### config.mk
export PLATFORM = asap7
export DESIGN_NAME = pipelined_add_sub
export DESIGN_NICKNAME = d
export VERILOG_FILES = /design/src/rtl/addsub_pkg.sv /design/src/rtl/add_sub_slice.sv /design/src/rtl/pipelined_add_sub.sv
export SDC_FILE = /design/constraint.sdc
export NUM_CORES = 1
export LEC_CHECK = 0
export ABC_AREA = 1
export BUFFER_PORTS_ARGS = -buffer_cell BUFx2_ASAP7_75t_R
export CAP_MARGIN = 40
export CELL_PAD_IN_SITES_DETAIL_PLACEMENT = 1
export CELL_PAD_IN_SITES_GLOBAL_PLACEMENT = 1
export CORE_MARGIN = 3
export CORE_UTILIZATION = 40
export CORNER = BC
export CTS_BUF_LIST = BUFx2_ASAP7_75t_R
export DETAILED_ROUTE_END_ITERATION = 12
export PLACE_DENSITY_LB_ADDON = 0.2
export SYNTH_ARGS = -nofsm -noshare
export SYNTH_HDL_FRONTEND = slang
export SYNTH_SLANG_ARGS = --single-unit
export TNS_END_PERCENT = 5
### constraint.sdc
# times in ps, capacitances in fF
create_clock -name clk -period 380 [get_ports clk]
set_clock_uncertainty 10 [all_clocks]
set_input_delay 114 -clock clk [delete_from_list [all_inputs] [get_ports clk]]
set_output_delay 114 -clock clk [all_outputs]
set_load 3 [all_outputs]
### src/rtl/addsub_pkg.sv
// Shared definitions for the pipelined adder/subtractor: operation encoding,
// the result flag bundle and the WIDTH/STAGES legality check.
package addsub_pkg;

  localparam logic OP_ADD = 1'b0;
  localparam logic OP_SUB = 1'b1;

  typedef struct packed {
    logic cout;
    logic ovf;
    logic zero;
    logic neg;
  } flags_t;

  // True when the carry chain can be cut into equal slices.
  function automatic bit stages_divide_width(int width, int stages);
    return (width >= 2) && (stages > 0) && ((width % stages) == 0);
  endfunction

endpackage

### src/rtl/add_sub_slice.sv
// One combinational CHUNK-bit slice of the carry chain. The caller supplies b
// already inverted for subtraction. c_msb is the carry into the slice MSB so
// that the last slice can report signed overflow.
module add_sub_slice #(
  parameter int CHUNK = 4
) (
  input  logic [CHUNK-1:0] a,
  input  logic [CHUNK-1:0] b,
  input  logic             cin,
  output logic [CHUNK-1:0] sum,
  output logic             cout,
  output logic             c_msb
);

  logic [CHUNK:0] total;

  // Widened add keeps the carry out; the MSB carry-in is recovered from the
  // sum bit and the two operand bits, which also works for single-bit chunks.
  always_comb begin
    total = {1'b0, a} + {1'b0, b} + {{CHUNK{1'b0}}, cin};
    sum   = total[CHUNK-1:0];
    cout  = total[CHUNK];
    c_msb = total[CHUNK-1] ^ a[CHUNK-1] ^ b[CHUNK-1];
  end

endmodule

### src/rtl/pipelined_add_sub.sv
// Pipelined two's-complement adder/subtractor with a valid/ready stream
// interface and carry/overflow/zero/negative flags. An input register captures
// the beat, then each of STAGES slices adds CHUNK bits per cycle; the final
// slice feeds the output register, giving a latency of STAGES cycles.
// Define PIPELINED_ADD_SUB_SAT_EN to clamp overflowing results to the signed
// range instead of wrapping.
module pipelined_add_sub
  import addsub_pkg::*;
#(
  parameter int WIDTH  = 16,
  parameter int STAGES = 4
) (
  input  logic             clk,
  input  logic             rst_n,
  input  logic             in_valid,
  output logic             in_ready,
  input  logic [WIDTH-1:0] a,
  input  logic [WIDTH-1:0] b,
  input  logic             ctrl,
  output logic             out_valid,
  input  logic             out_ready,
  output logic [WIDTH-1:0] s,
  output logic             cout,
  output logic             ovf,
  output logic             zero,
  output logic             neg
);

  localparam int CHUNK = WIDTH / STAGES;

  if (!stages_divide_width(WIDTH, STAGES)) begin : g_bad_config
    $error("pipelined_add_sub: WIDTH must be >= 2 and divisible by STAGES");
  end

  // Stage k holds the beat about to be processed by slice k.
  logic [STAGES-1:0] stg_vld;
  logic [STAGES-1:0] stg_op;
  logic [STAGES-1:0] stg_cin;
  logic [WIDTH-1:0]  stg_a [STAGES];
  logic [WIDTH-1:0]  stg_b [STAGES];
  logic [WIDTH-1:0]  stg_s [STAGES];

  logic [CHUNK-1:0]  sl_sum  [STAGES];
  logic [STAGES-1:0] sl_cout;
  logic              sl_cmsb [STAGES];
  logic [WIDTH-1:0]  sum_nx  [STAGES];

  logic              out_vld_q;
  logic [WIDTH-1:0]  s_q;
  flags_t            flags_q;

  logic              adv;
  logic [WIDTH-1:0]  fin_wrap;
  logic [WIDTH-1:0]  fin_s;
  flags_t            fin_flags;

  for (genvar k = 0; k < STAGES; k++) begin : g_slice
    add_sub_slice #(.CHUNK(CHUNK)) u_slice (
      .a     (stg_a[k][k*CHUNK +: CHUNK]),
      .b     (stg_b[k][k*CHUNK +: CHUNK] ^ {CHUNK{stg_op[k] == OP_SUB}}),
      .cin   (stg_cin[k]),
      .sum   (sl_sum[k]),
      .cout  (sl_cout[k]),
      .c_msb (sl_cmsb[k])
    );

    // Result bits above this slice are still zero, so OR-ing merges them in.
    assign sum_nx[k] = stg_s[k] | (WIDTH'(sl_sum[k]) << (k * CHUNK));
  end

  // The whole pipeline moves together whenever the output slot is free or
  // being emptied this cycle; otherwise everything holds, bubbles included.
  always_comb begin
    adv      = !out_vld_q || out_ready;
    in_ready = adv;
  end

  // Final result and flags from the last slice, optionally saturated.
  always_comb begin
    fin_wrap       = sum_nx[STAGES-1];
    fin_flags      = '0;
    fin_flags.cout = sl_cout[STAGES-1];
    fin_flags.ovf  = sl_cmsb[STAGES-1] ^ sl_cout[STAGES-1];
`ifdef PIPELINED_ADD_SUB_SAT_EN
    if (fin_flags.ovf) begin
      fin_s = fin_wrap[WIDTH-1] ? {1'b0, {(WIDTH-1){1'b1}}}
                                : {1'b1, {(WIDTH-1){1'b0}}};
    end else begin
      fin_s = fin_wrap;
    end
`else
    fin_s = fin_wrap;
`endif
    fin_flags.zero = (fin_s == '0);
    fin_flags.neg  = fin_s[WIDTH-1];
  end

  // Stage registers shift on advance; the output data only loads for a real
  // beat so the outputs never show bubble contents.
  always_ff @(posedge clk) begin
    if (!rst_n) begin
      stg_vld   <= '0;
      stg_op    <= '0;
      stg_cin   <= '0;
      for (int k = 0; k < STAGES; k++) begin
        stg_a[k] <= '0;
        stg_b[k] <= '0;
        stg_s[k] <= '0;
      end
      out_vld_q <= 1'b0;
      s_q       <= '0;
      flags_q   <= '0;
    end else if (adv) begin
      stg_vld[0] <= in_valid;
      stg_op[0]  <= ctrl;
      stg_cin[0] <= (ctrl == OP_SUB);
      stg_a[0]   <= a;
      stg_b[0]   <= b;
      stg_s[0]   <= '0;
      for (int k = 1; k < STAGES; k++) begin
        stg_vld[k] <= stg_vld[k-1];
        stg_op[k]  <= stg_op[k-1];
        stg_cin[k] <= sl_cout[k-1];
        stg_a[k]   <= stg_a[k-1];
        stg_b[k]   <= stg_b[k-1];
        stg_s[k]   <= sum_nx[k-1];
      end
      out_vld_q <= stg_vld[STAGES-1];
      if (stg_vld[STAGES-1]) begin
        s_q     <= fin_s;
        flags_q <= fin_flags;
      end
    end
  end

  // Drive the ports straight from the output register.
  always_comb begin
    out_valid = out_vld_q;
    s         = s_q;
    cout      = flags_q.cout;
    ovf       = flags_q.ovf;
    zero      = flags_q.zero;
    neg       = flags_q.neg;
  end

endmodule

Word level (Yosys, flattened, before mapping)
Memories as Yosys holds them, arrays and structs flattened.
Index checks and enable logic that the tools add are counted.
{ "classes": {"n_mux": 16, "add_sub_neg": 8, "bitwise_logic": 23, "reduce_logical": 4} }
{ "op_table": {"columns": ["op", "n"], "rows": [
  ["$mux W16", 12],
  ["$add A4 B4 Y5", 4],
  ["$add A5 B1 Y5", 4],
  ["$logic_not A16 Y1", 1],
  ["$or A16 B12 Y16", 1],
  ["$or A16 B16 Y16", 1],
  ["$or A16 B4 Y16", 1],
  ["$or A16 B8 Y16", 1],
  ["$xor A4 B4 Y4", 4],
  ["$or A1 B1 Y1", 12],
  ["$mux W1", 4],
  ["$xor A1 B1 Y1", 3],
  ["$reduce_and A2 Y1", 1],
  ["$logic_not A1 Y1", 1],
  ["$logic_or A1 B1 Y1", 1]
]} }
{ "word_totals": {"ff_bits": 33, "mem_count": 3, "output_inout_bits": 22, "ram_bits": 192} }
{ "memory_table": {"columns": ["memory", "depth", "word_bits", "rd", "rd_clocked_by_memory_dff", "wr", "line_no", "rtl"], "rows": [
  ["stg_a", 4, 16, 4, 0, 4, "pipelined_add_sub.sv:39", "logic [WIDTH-1:0] stg_a [STAGES];"],
  ["stg_b", 4, 16, 4, 0, 4, "pipelined_add_sub.sv:40", "logic [WIDTH-1:0] stg_b [STAGES];"],
  ["stg_s", 4, 16, 4, 0, 4, "pipelined_add_sub.sv:41", "logic [WIDTH-1:0] stg_s [STAGES];"]
]} }

Logic depth before layout (Yosys ltp)
Gate-level depths: netlist of run 1.
{ "logic_depth": {"ltp_word": 6, "ltp_mapped": 13} }

Modules after synthesis
From an unflattened synthesis of run 1, not the netlist that was laid out.
{ "hier_totals": {"cells_unflattened": 591, "hier_area_um2": 82.712} }
{ "modules_own_cells": {"columns": ["module", "cells_per_inst", "n_inst", "seq_area_each_um2", "area_each_um2"], "rows": [
  ["pipelined_add_sub", 495, 1, 39.366, 72.798],
  ["add_sub_slice", 24, 4, 0.000, 2.479]
]} }

Worst setup path before layout of run 1
OpenSTA, ideal clock, no wires.
{ "synth_path": {"kind": "register to register", "start": "register stg_op[3]", "end": "register flags_q (netlist bit zero)", "path_slack_ps": 107.4, "arrival_time_ps": 251.6, "setup_time_ps": 11.0, "required_time_ps": 359.0, "path_stages_with_launch": 14, "synth_period_minus_slack_ps": 272.6, "path_cell_list": "DFFHQNx1 -> BUFx6f -> XOR2x2 -> FAx1 -> NAND2x1 -> OAI21x1 -> AOI21x1 -> FAx1 -> NAND2x1 -> NOR2x1 -> NAND2x1 -> NOR3x1 -> OAI21x1 -> AOI21x1"} }
{ "synth_via": {"elab_chain_len": 5} }
{ "synth_rtl": {"columns": ["item", "line_no", "rtl"], "rows": [
  ["start, declared", "pipelined_add_sub.sv:37", "logic [STAGES-1:0] stg_op;"],
  ["start signal, assigned by index", "pipelined_add_sub.sv:122", "stg_op[k] <= stg_op[k-1];"],
  ["$xor A4 B4 Y4", "pipelined_add_sub.sv:60", ".b (stg_b[k][k*CHUNK +: CHUNK] ^ {CHUNK{stg_op[k] == OP_SUB}}),"],
  ["$add A4 B4 Y5", "add_sub_slice.sv:20", "total = {1'b0, a} + {1'b0, b} + {{CHUNK{1'b0}}, cin};"],
  ["$add A5 B1 Y5", "add_sub_slice.sv:20", null],
  ["$or A16 B16 Y16", "pipelined_add_sub.sv:68", "assign sum_nx[k] = stg_s[k] | (WIDTH'(sl_sum[k]) << (k * CHUNK));"],
  ["$logic_not A16 Y1", "pipelined_add_sub.sv:94", "fin_flags.zero = (fin_s == '0);"],
  ["end signal, assigned", "pipelined_add_sub.sv:131", "flags_q <= fin_flags;"],
  ["end, declared", "pipelined_add_sub.sv:50", "flags_t flags_q;"]
]} }
No other way between the ends.
A chain may end at the register's enable or synchronous reset.

Worst setup path after layout of run 1
Ends and elaborated chain as after synthesis.

==> out/summary.txt, run 1 <==
Share of cells above drive strength 1: 26.10%
Setup TNS: 0 ps
Most frequent cells in the layout: DFFHQNx1, INVx1, BUFx2, AO22x1, OAI22x1
Sequential area share after synthesis: 50.99%
Number of library cell types mapped by synthesis: 28
I/O Buffers: 58
Worst path cell trace: XOR2x2, FAx1, NAND2x1, OAI21x1, AOI21x1, FAx1, NAND2x1, NOR2x1, NAND2x1, NOR3x1, OAI21x1, AOI21x1
DR vias/cell: 6.108
Worst setup SP type: register
Synth warn: 1
Adder-Cell Fraction of Synth Area: 3.173%
Mapped cell area: 77.20 um^2
Grt total ovfl: 0
DRT antenna net count: 0
Num rows: 50
Setup-failing EPs final: 0
Worst Setup End Kind: register
Clock Power Share: 28.9%
Total power: 0.9436 mW
Cts hold-fix bufs: 0
CP max stage cell: DFFHQNx1
Vias in the first global route: 4,027
Crit path largest cell delay: 63 ps
Max cap viols: 0
# Post-CTS Setup Buffers: 0
TritonCTS clock tree: built
Dpl hpwl: 957.6 um
Worst Hold Class: register to register
Post-synthesis compound-gate area fraction: 27.38%
Post-CTS resize count: 0
Global-route wire length before repair: 2.034 mm
Antenna diode count: 0
Clock buffer depth: 2
Worst Path Required: 428 ps
Slew HR: 61.11%
DIE AREA: 395.7 um^2
Clk sink count: 135
Simple-gate share of the synthesized area: 4.060%
P&R area growth vs syn: 9.500%
Post-Syn Nets: 554
Final Net Count: 603
Largest family of logic cells by synthesized area: compound AO/OA/AOI/OAI gates
Post-route clock period utilization: 77.81%
Pleak: 46.20 nW
Psw: 0.2550 mW
Pwr dens: 11,160 nW/um^2
Die width: 19.89 um
Hold Vio Cnt, Final: 0
Top cell type by total area after synthesis: DFFHQNx1
Post-synthesis xor/xnor area fraction: 4.457%
Synth top area cells: DFFHQNx1, AO22x1, OAI22x1
Total I/O pin count: 59
Initial drt markers: 105
Die span in y: 19.89 um
Post-synthesis cell count: 505
Crit path kind: register to register
Placed insts: 635
Status: finished, final reports clean
DRC: 0
Global-route usage over all layers: 4.068%
Largest net degree at the start of global routing: 76
Average size of a mapped cell: 0.1529 um^2
Total CTS buffers: 17
Post-Route WL: 1.259 mm
Post-Layout Cell Count: 667
CTS H-tree lvls: 4
Max VDD drop: 2.219 mV
Final core occ: 45.30%
Final Max Tran Viols: 0
Drt pass-1 iters: 4
Highest clock rate: 3382 MHz
Root Buffer: BUFx2
CP Data Arrival Time: 344 ps
Gpl congestion: 0.5159
Average wire per standard cell: 1.888 um
Starting Density: 41.37%
Fin crit period: 295.7 ps
Commonest non-fill, non-tap cell in the layout: DFFHQNx1
Cell mode on critical path: NAND2x1
Switching share of power: 27.03%
Comb power frac: 9.9%
RSZ-0062 raised after global routing: false
Worst-Margin Slew: 124.4 ps
Detailed-route via count: 4,074
Flop pwr share: 61.2%
Synth Register Bits: 135
Clock Latency Late Sink: 58 ps
Critical Path Fanout Max: 6
Reg clk slew, reported paths: 25 ps
Core Region: 186.6 um^2
Yosys top cell area share: 50.99%
Internal power: 0.6885 mW
[worst max-delay path, delay by kind of cell, from the launching register on]
kind	cells	cell delay, ps
XOR/XNOR	1	34
AO/OA/AOI/OAI	4	45
flip-flops	1	63
adder cells (fa/ha/maj)	2	73
AND/OR/NAND/NOR	5	70
[metal layers]
metal | routed length (um) | GRT usage, %
M3 | 542 | 6.902
M7 | 0 | 0
M6 | 0 | 0
M4 | 123 | 2.681
M5 | 71 | 2.044
M2 | 522 | 8.542
[registers in the layout, indices dropped and copies added, names as in the netlist, 3 cells and up]
| name | flops |
|---|---|
| stg_s | 24 |
| stg_cin | 4 |
| stg_vld | 4 |
| s | 16 |
| stg_b | 40 |
| stg_op | 3 |
| stg_a | 40 |
[cell families after synthesis]
family / after synthesis
AO/OA/AOI/OAI: 166
AND/OR/NAND/NOR: 31
XOR/XNOR: 21
adder cells (fa/ha/maj): 12
flip-flops: 135
buffers and inverters: 140
[synthesized netlist by cell type, drive strengths merged]
library cell / instances
NOR3: 1
OAI22: 41
NOR2: 10
AND2: 5
FA: 12
OA21: 13
XOR2: 18
DFFHQN: 135
OA211: 2
AOI21: 15
AO21: 14
NAND2: 15
INV: 107
OAI21: 8
AO22: 73
BUF: 33
XNOR2: 3
[cell type report]
| class | count | area, um^2 |
|---|---|---|
| clock buffers | 20 | 1.458 |
| multi-input cells | 230 | 30.17 |
| inverters | 107 | 4.782 |
| well taps | 100 | 2.916 |
| repair buffers | 63 | 5.074 |
| clock inverters | 12 | 0.7727 |
| flip-flops and latches | 135 | 39.37 |
| fillers | 1111 | 102.1 |
[through the flow]
stage          hold slack [ps]  setup slack (ps)  instance area, um^2
4_1_cts                  23.99             79.50                84.53
6_report                 23.20             84.31                84.53
3_3_place_gp             24.96             58.15                81.98
2_1_floorplan            23.95             107.4                77.20
5_1_grt                  24.62             69.10                84.53
3_5_place_dp             25.07             71.20                82.30
[final timing paths]
kind,from,to,slack (ps),depth (start not counted)
max reg2reg,stg_op[3],zero,84,12
min,stg_b[0][8],stg_b[0][24],23,1
max,stg_op[3],zero,84,12
min reg2reg,stg_b[0][8],stg_b[0][24],23,1
[power by group through the flow]
stage | combinational (mW) | sequential, mW | clock [mW]
global route | 0.0992 | 0.579 | 0.296
finish | 0.0935 | 0.577 | 0.273
CTS | 0.0948 | 0.578 | 0.281
global placement | 0.0933 | 0.598 | 0
detailed placement | 0.0947 | 0.599 | 0
floorplan | 0.0818 | 0.595 | 0
No activity file was read; power rests on OpenSTA's default activity.
==> run 2: changes to the inputs <==
- clock period: 380 -> 296 ps (I/O delays scaled with it)
==> run 2 against run 1 <==
Cell area up 0.41%. Utilization up 0.19 points. Via count about the same. Global-route usage about the same. Sequential share of layout area down 0.19 points. Maximum frequency up 7.1%. Worst hold slack better by 1.9 ps. Wire length about the same. Setup slack worse by 64 ps. Register-to-register slack worse by 64 ps.
==> out/summary.txt, run 2 (same netlist as run 1, synthesis figures left out) <==
Status: finished, final reports clean
Post-route clock period utilization: 93.24%
CTS H-tree lvls: 4
Worst Hold Class: register to register
Highest clock rate: 3623 MHz
Drt pass-1 iters: 3
Vias in the first global route: 4,173
Fin crit period: 276.0 ps
Worst Setup End Kind: register
Total CTS buffers: 17
Detailed-route via count: 4,076
DRT antenna net count: 0
I/O Buffers: 58
RSZ-0062 raised after global routing: false
Dpl hpwl: 977.3 um
Crit path kind: register to register
Die span in y: 19.89 um
Post-CTS resize count: 0
Clock buffer depth: 2
Reg clk slew, reported paths: 24 ps
Die width: 19.89 um
Slew HR: 66.24%
Pleak: 46.48 nW
Pwr dens: 14,280 nW/um^2
Post-Layout Cell Count: 673
Global-route wire length before repair: 2.058 mm
Worst path cell trace: XOR2x2, FAx1, NAND2x1, OAI21x1, AOI21x1, FAx1, NAND2x1, NOR2x1, NAND2x1, NOR3x1, OAI21x1, AOI21x1
DIE AREA: 395.7 um^2
Critical path buffers and inverters: 0
Post-Route WL: 1.260 mm
Clk sink count: 135
Crit path largest cell delay: 51 ps
TritonCTS clock tree: built
Share of cells above drive strength 1: 26.88%
Root Buffer: BUFx2
CP max stage cell: FAx1
Hold Vio Cnt, Final: 0
Grt total ovfl: 0
Most frequent cells in the layout: DFFHQNx1, INVx1, BUFx2, AO22x1, OAI22x1
Worst-Margin Slew: 108.0 ps
Setup-failing EPs final: 0
DRC: 0
Cts hold-fix bufs: 0
Core Region: 186.6 um^2
Placed insts: 641
Average wire per standard cell: 1.872 um
Commonest non-fill, non-tap cell in the layout: DFFHQNx1
CP delay by family, top: adder cells
Total power: 1.212 mW
Cell mode on critical path: NAND2x1
Largest registers: stg_a: 40 flops, stg_b: 40 flops, stg_s: 24 flops
DR vias/cell: 6.056
# Post-CTS Setup Buffers: 0
Worst setup SP type: register
Clock Latency Late Sink: 58 ps
Final Net Count: 609
Worst Path Required: 343 ps
Critical Path Fanout Max: 3
Largest net degree at the start of global routing: 76
Setup TNS: 0 ps
Num rows: 50
P&R area growth vs syn: 9.953%
Starting Density: 41.37%
Initial drt markers: 95
Max cap viols: 0
Antenna diode count: 0
Total I/O pin count: 59
Gpl congestion: 0.5273
CP Data Arrival Time: 323 ps
Max VDD drop: 3.057 mV
Global-route usage over all layers: 4.076%
Final Max Tran Viols: 0
## run 2: layout make-up
class	instances	area, um^2
Fill cell	1128	101.7
Sequential cell	135	39.37
Multi-Input combinational cell	230	30.17
Timing Repair Buffer	69	5.424
Inverter	107	4.782
Tap cell	100	2.916
Clock buffer	20	1.458
Clock inverter	12	0.7727
## run 2: metal layers
layer	track usage (%)	wire (um)	up-vias	part of all wire, %
M1	-	-	1750	-
M2	8.273	520	2173	41
M3	7.377	551	108	44
M4	2.651	126	45	10
M5	1.800	62	0	4.9
M6	0	0	0	0
M7	0	0	-	0
## run 2: power breakdown
group	total (mW)	internal (mW)	switching (mW)	leakage, nW
combinational	0.121	0.0609	0.0601	23.2
clock	0.350	0.105	0.245	1.34
sequential	0.741	0.718	0.0227	21.9
## run 2: final timing paths
check / start / end / slack, ps / cells after the start
setup / recovery: stg_b[0][60] / zero / 20 / 12
hold / removal: stg_cin[2] / stg_cin[2] / 25 / 1
setup reg to reg: stg_b[0][60] / zero / 20 / 12
hold reg to reg: stg_cin[2] / stg_cin[2] / 25 / 1
## run 2: through the flow
stage	utilization [%]	setup WS (ps)	instance area, um^2	hold WS, ps
floorplan	-	23.36	77.20	23.95
global placement	44.29	23.36	82.65	24.93
detailed placement	44.29	17.67	82.65	24.92
CTS	45.48	20.89	84.88	25.43
global route	45.48	7.006	84.88	23.55
finish	45.48	20.01	84.88	25.13
==> run 3: changes to the inputs <==
- CTS_CLUSTER_SIZE: unset -> 10
- SYNTH_HIERARCHICAL: unset -> 1
- SYNTH_MINIMUM_KEEP_SIZE: unset -> 0
- clock period: 296 -> 245 ps (I/O delays scaled with it)
==> run 3 against run 2 <==
Synthesized area increased by 7.0%. Die area is 4.8% higher. Combinational power rose by 49%. Worst hold slack worse by 11 ps. Critical path type unchanged.
==> out/summary.txt, run 3 <==
Comb power frac: 11.7%
Drt pass-1 iters: 3
Gpl congestion: 0.5119
Worst reg2reg path depth: 10
Worst-Margin Slew: 82.41 ps
Crit path kind: register to register
I/O Buffers: 58
CTS H-tree lvls: 4
Highest clock rate: 4222 MHz
Internal power: 1.098 mW
Max cap viols: 0
Hold Vio Cnt, Final: 0
Max VDD drop: 4.502 mV
Clock Power Share: 31.0%
CP max stage cell: DFFHQNx1
Clk sink count: 135
Status: finished, final reports clean
Flop pwr share: 57.3%
Worst Path Required: 286 ps
Setup-failing EPs final: 0
Psw: 0.4435 mW
Post-route clock period utilization: 96.67%
Post-Route WL: 1.314 mm
Starting Density: 41.10%
Average size of a mapped cell: 0.1404 um^2
Global-route usage over all layers: 4.041%
Commonest non-fill, non-tap cell in the layout: INVx1
Total I/O pin count: 59
Share of cells above drive strength 1: 34.89%
Worst Hold Class: input port to register
DR vias/cell: 5.866
Reg clk slew, reported paths: 30 ps
Synth warn: 36
Pwr dens: 16,920 nW/um^2
Critical Path Fanout Max: 2
Post-Syn Nets: 633
Cts hold-fix bufs: 0
Hold Path Sink: stg_a[0][14]
Worst setup SP type: register
Final Net Count: 694
Num rows: 52
Pleak: 54.20 nW
Clock buffer depth: 2
Hold path startpoint: a[14]
Most frequent cells in the layout: INVx1, DFFHQNx1, BUFx2, AO22x1, AO22x2
Switching share of power: 28.77%
FF-to-FF Start: stg_b[3][12]
Worst reg2reg setup slack: 8 ps
P&R area growth vs syn: 10.36%
TritonCTS clock tree: built
Crit path largest cell delay: 44 ps
Worst r2r dst: ovf
DRC: 0
Average wire per standard cell: 1.715 um
Slew HR: 74.25%
Die span in y: 20.37 um
Largest net degree at the start of global routing: 57
Total power: 1.542 mW
Setup TNS: 0 ps
Dpl hpwl: 1.043 mm
Final Max Tran Viols: 0
Total CTS buffers: 17
Antenna diode count: 0
DIE AREA: 414.9 um^2
RSZ-0062 raised after global routing: false
Vias in the first global route: 4,445
Post-synthesis cell count: 588
Die width: 20.37 um
CP Data Arrival Time: 278 ps
# Post-CTS Setup Buffers: 0
Global-route wire length before repair: 2.164 mm
Root Buffer: BUFx2
Clock Latency Late Sink: 60 ps
Mapped cell area: 82.58 um^2
Largest registers: stg_a: 40 flops, stg_b: 40 flops, stg_s: 24 flops
Core Region: 200.9 um^2
Fin crit period: 236.8 ps
DRT antenna net count: 0
Worst Setup End Kind: register
Post-CTS resize count: 0
Hold Path Depth: 2
Initial drt markers: 76
Worst path cell trace: XOR2x2, FAx1, INVx4, FAx1, INVx1, NAND2x1, AOI22x1, XNOR2x2, NAND2x1, OA211x2
Detailed-route via count: 4,493
Grt total ovfl: 0
run 3: cell count changes in the layout (fill, tap and decap cells not counted), sizes merged, moves of 5 or more:
cell / before / now
INV: 119 / 185
AO22: 73 / 115
OAI22: 41 / 0
OA21: 13 / 38
AO21: 14 / 1
NAND2: 15 / 27
AOI21: 15 / 5
XOR2: 18 / 28
OR2: 0 / 5
run 3: worst max-delay path by stage:
stage,from,end,cells past startpoint
after global routing,stg_op[3],ovf,10
after floorplan,stg_op[3],ovf,10
after CTS,out_valid,in_ready,3
after global placement,stg_b[3][12],ovf,10
after detailed placement,stg_b[3][12],ovf,10
final,stg_b[3][12],ovf,10
run 3: stage by stage:
step                setup WS [ps]  util (%)  hold slack (ps)  cells  cell area (um^2)
floorplan                  0.2713         -            31.83    588             82.58
finish                      8.170     45.36            13.97    766             91.14
detailed placement          4.457     43.95            32.98    733             88.30
CTS                         1.465     45.32            10.62    765             91.05
global placement            10.95     43.95            32.80    733             88.30
global route                1.077     45.36            6.536    766             91.14
run 3: final cells by class:
class | count | area (um^2)
clock inverter | 14 | 1.443
tap | 104 | 3.033
clock buffer | 18 | 1.312
multi-input combinational | 251 | 32.53
fill | 1245 | 109.8
sequential | 135 | 39.37
inverter | 172 | 7.713
timing repair buffer | 72 | 5.745
run 3: metal layers:
layer | share of wire, % | routed length (um) | up-vias | global-route usage (%)
M5 | 3.0 | 40 | 0 | 1.461
M6 | 0 | 0 | 0 | 0
M2 | 47 | 618 | 2393 | 9.314
M1 | - | - | 1961 | -
M3 | 40 | 530 | 105 | 6.731
M7 | 0 | 0 | - | 0
M4 | 9.4 | 124 | 34 | 2.461
run 3: critical path, delay by kind of cell (launching register included):
| kind | cells | cell delay, ps |
|---|---|---|
| AO/OA/AOI/OAI | 2 | 33 |
| XOR/XNOR | 2 | 56 |
| adder cells (fa/ha/maj) | 2 | 40 |
| buffers and inverters | 2 | 28 |
| flip-flops | 1 | 44 |
| AND/OR/NAND/NOR | 2 | 17 |
run 3: power by group through the flow:
stage,Sequential [mW],Combinational (mW),Clock [mW]
global placement,0.915,0.179,0
floorplan,0.915,0.155,0
global route,0.886,0.191,0.516
CTS,0.884,0.183,0.491
finish,0.884,0.180,0.478
detailed placement,0.916,0.182,0
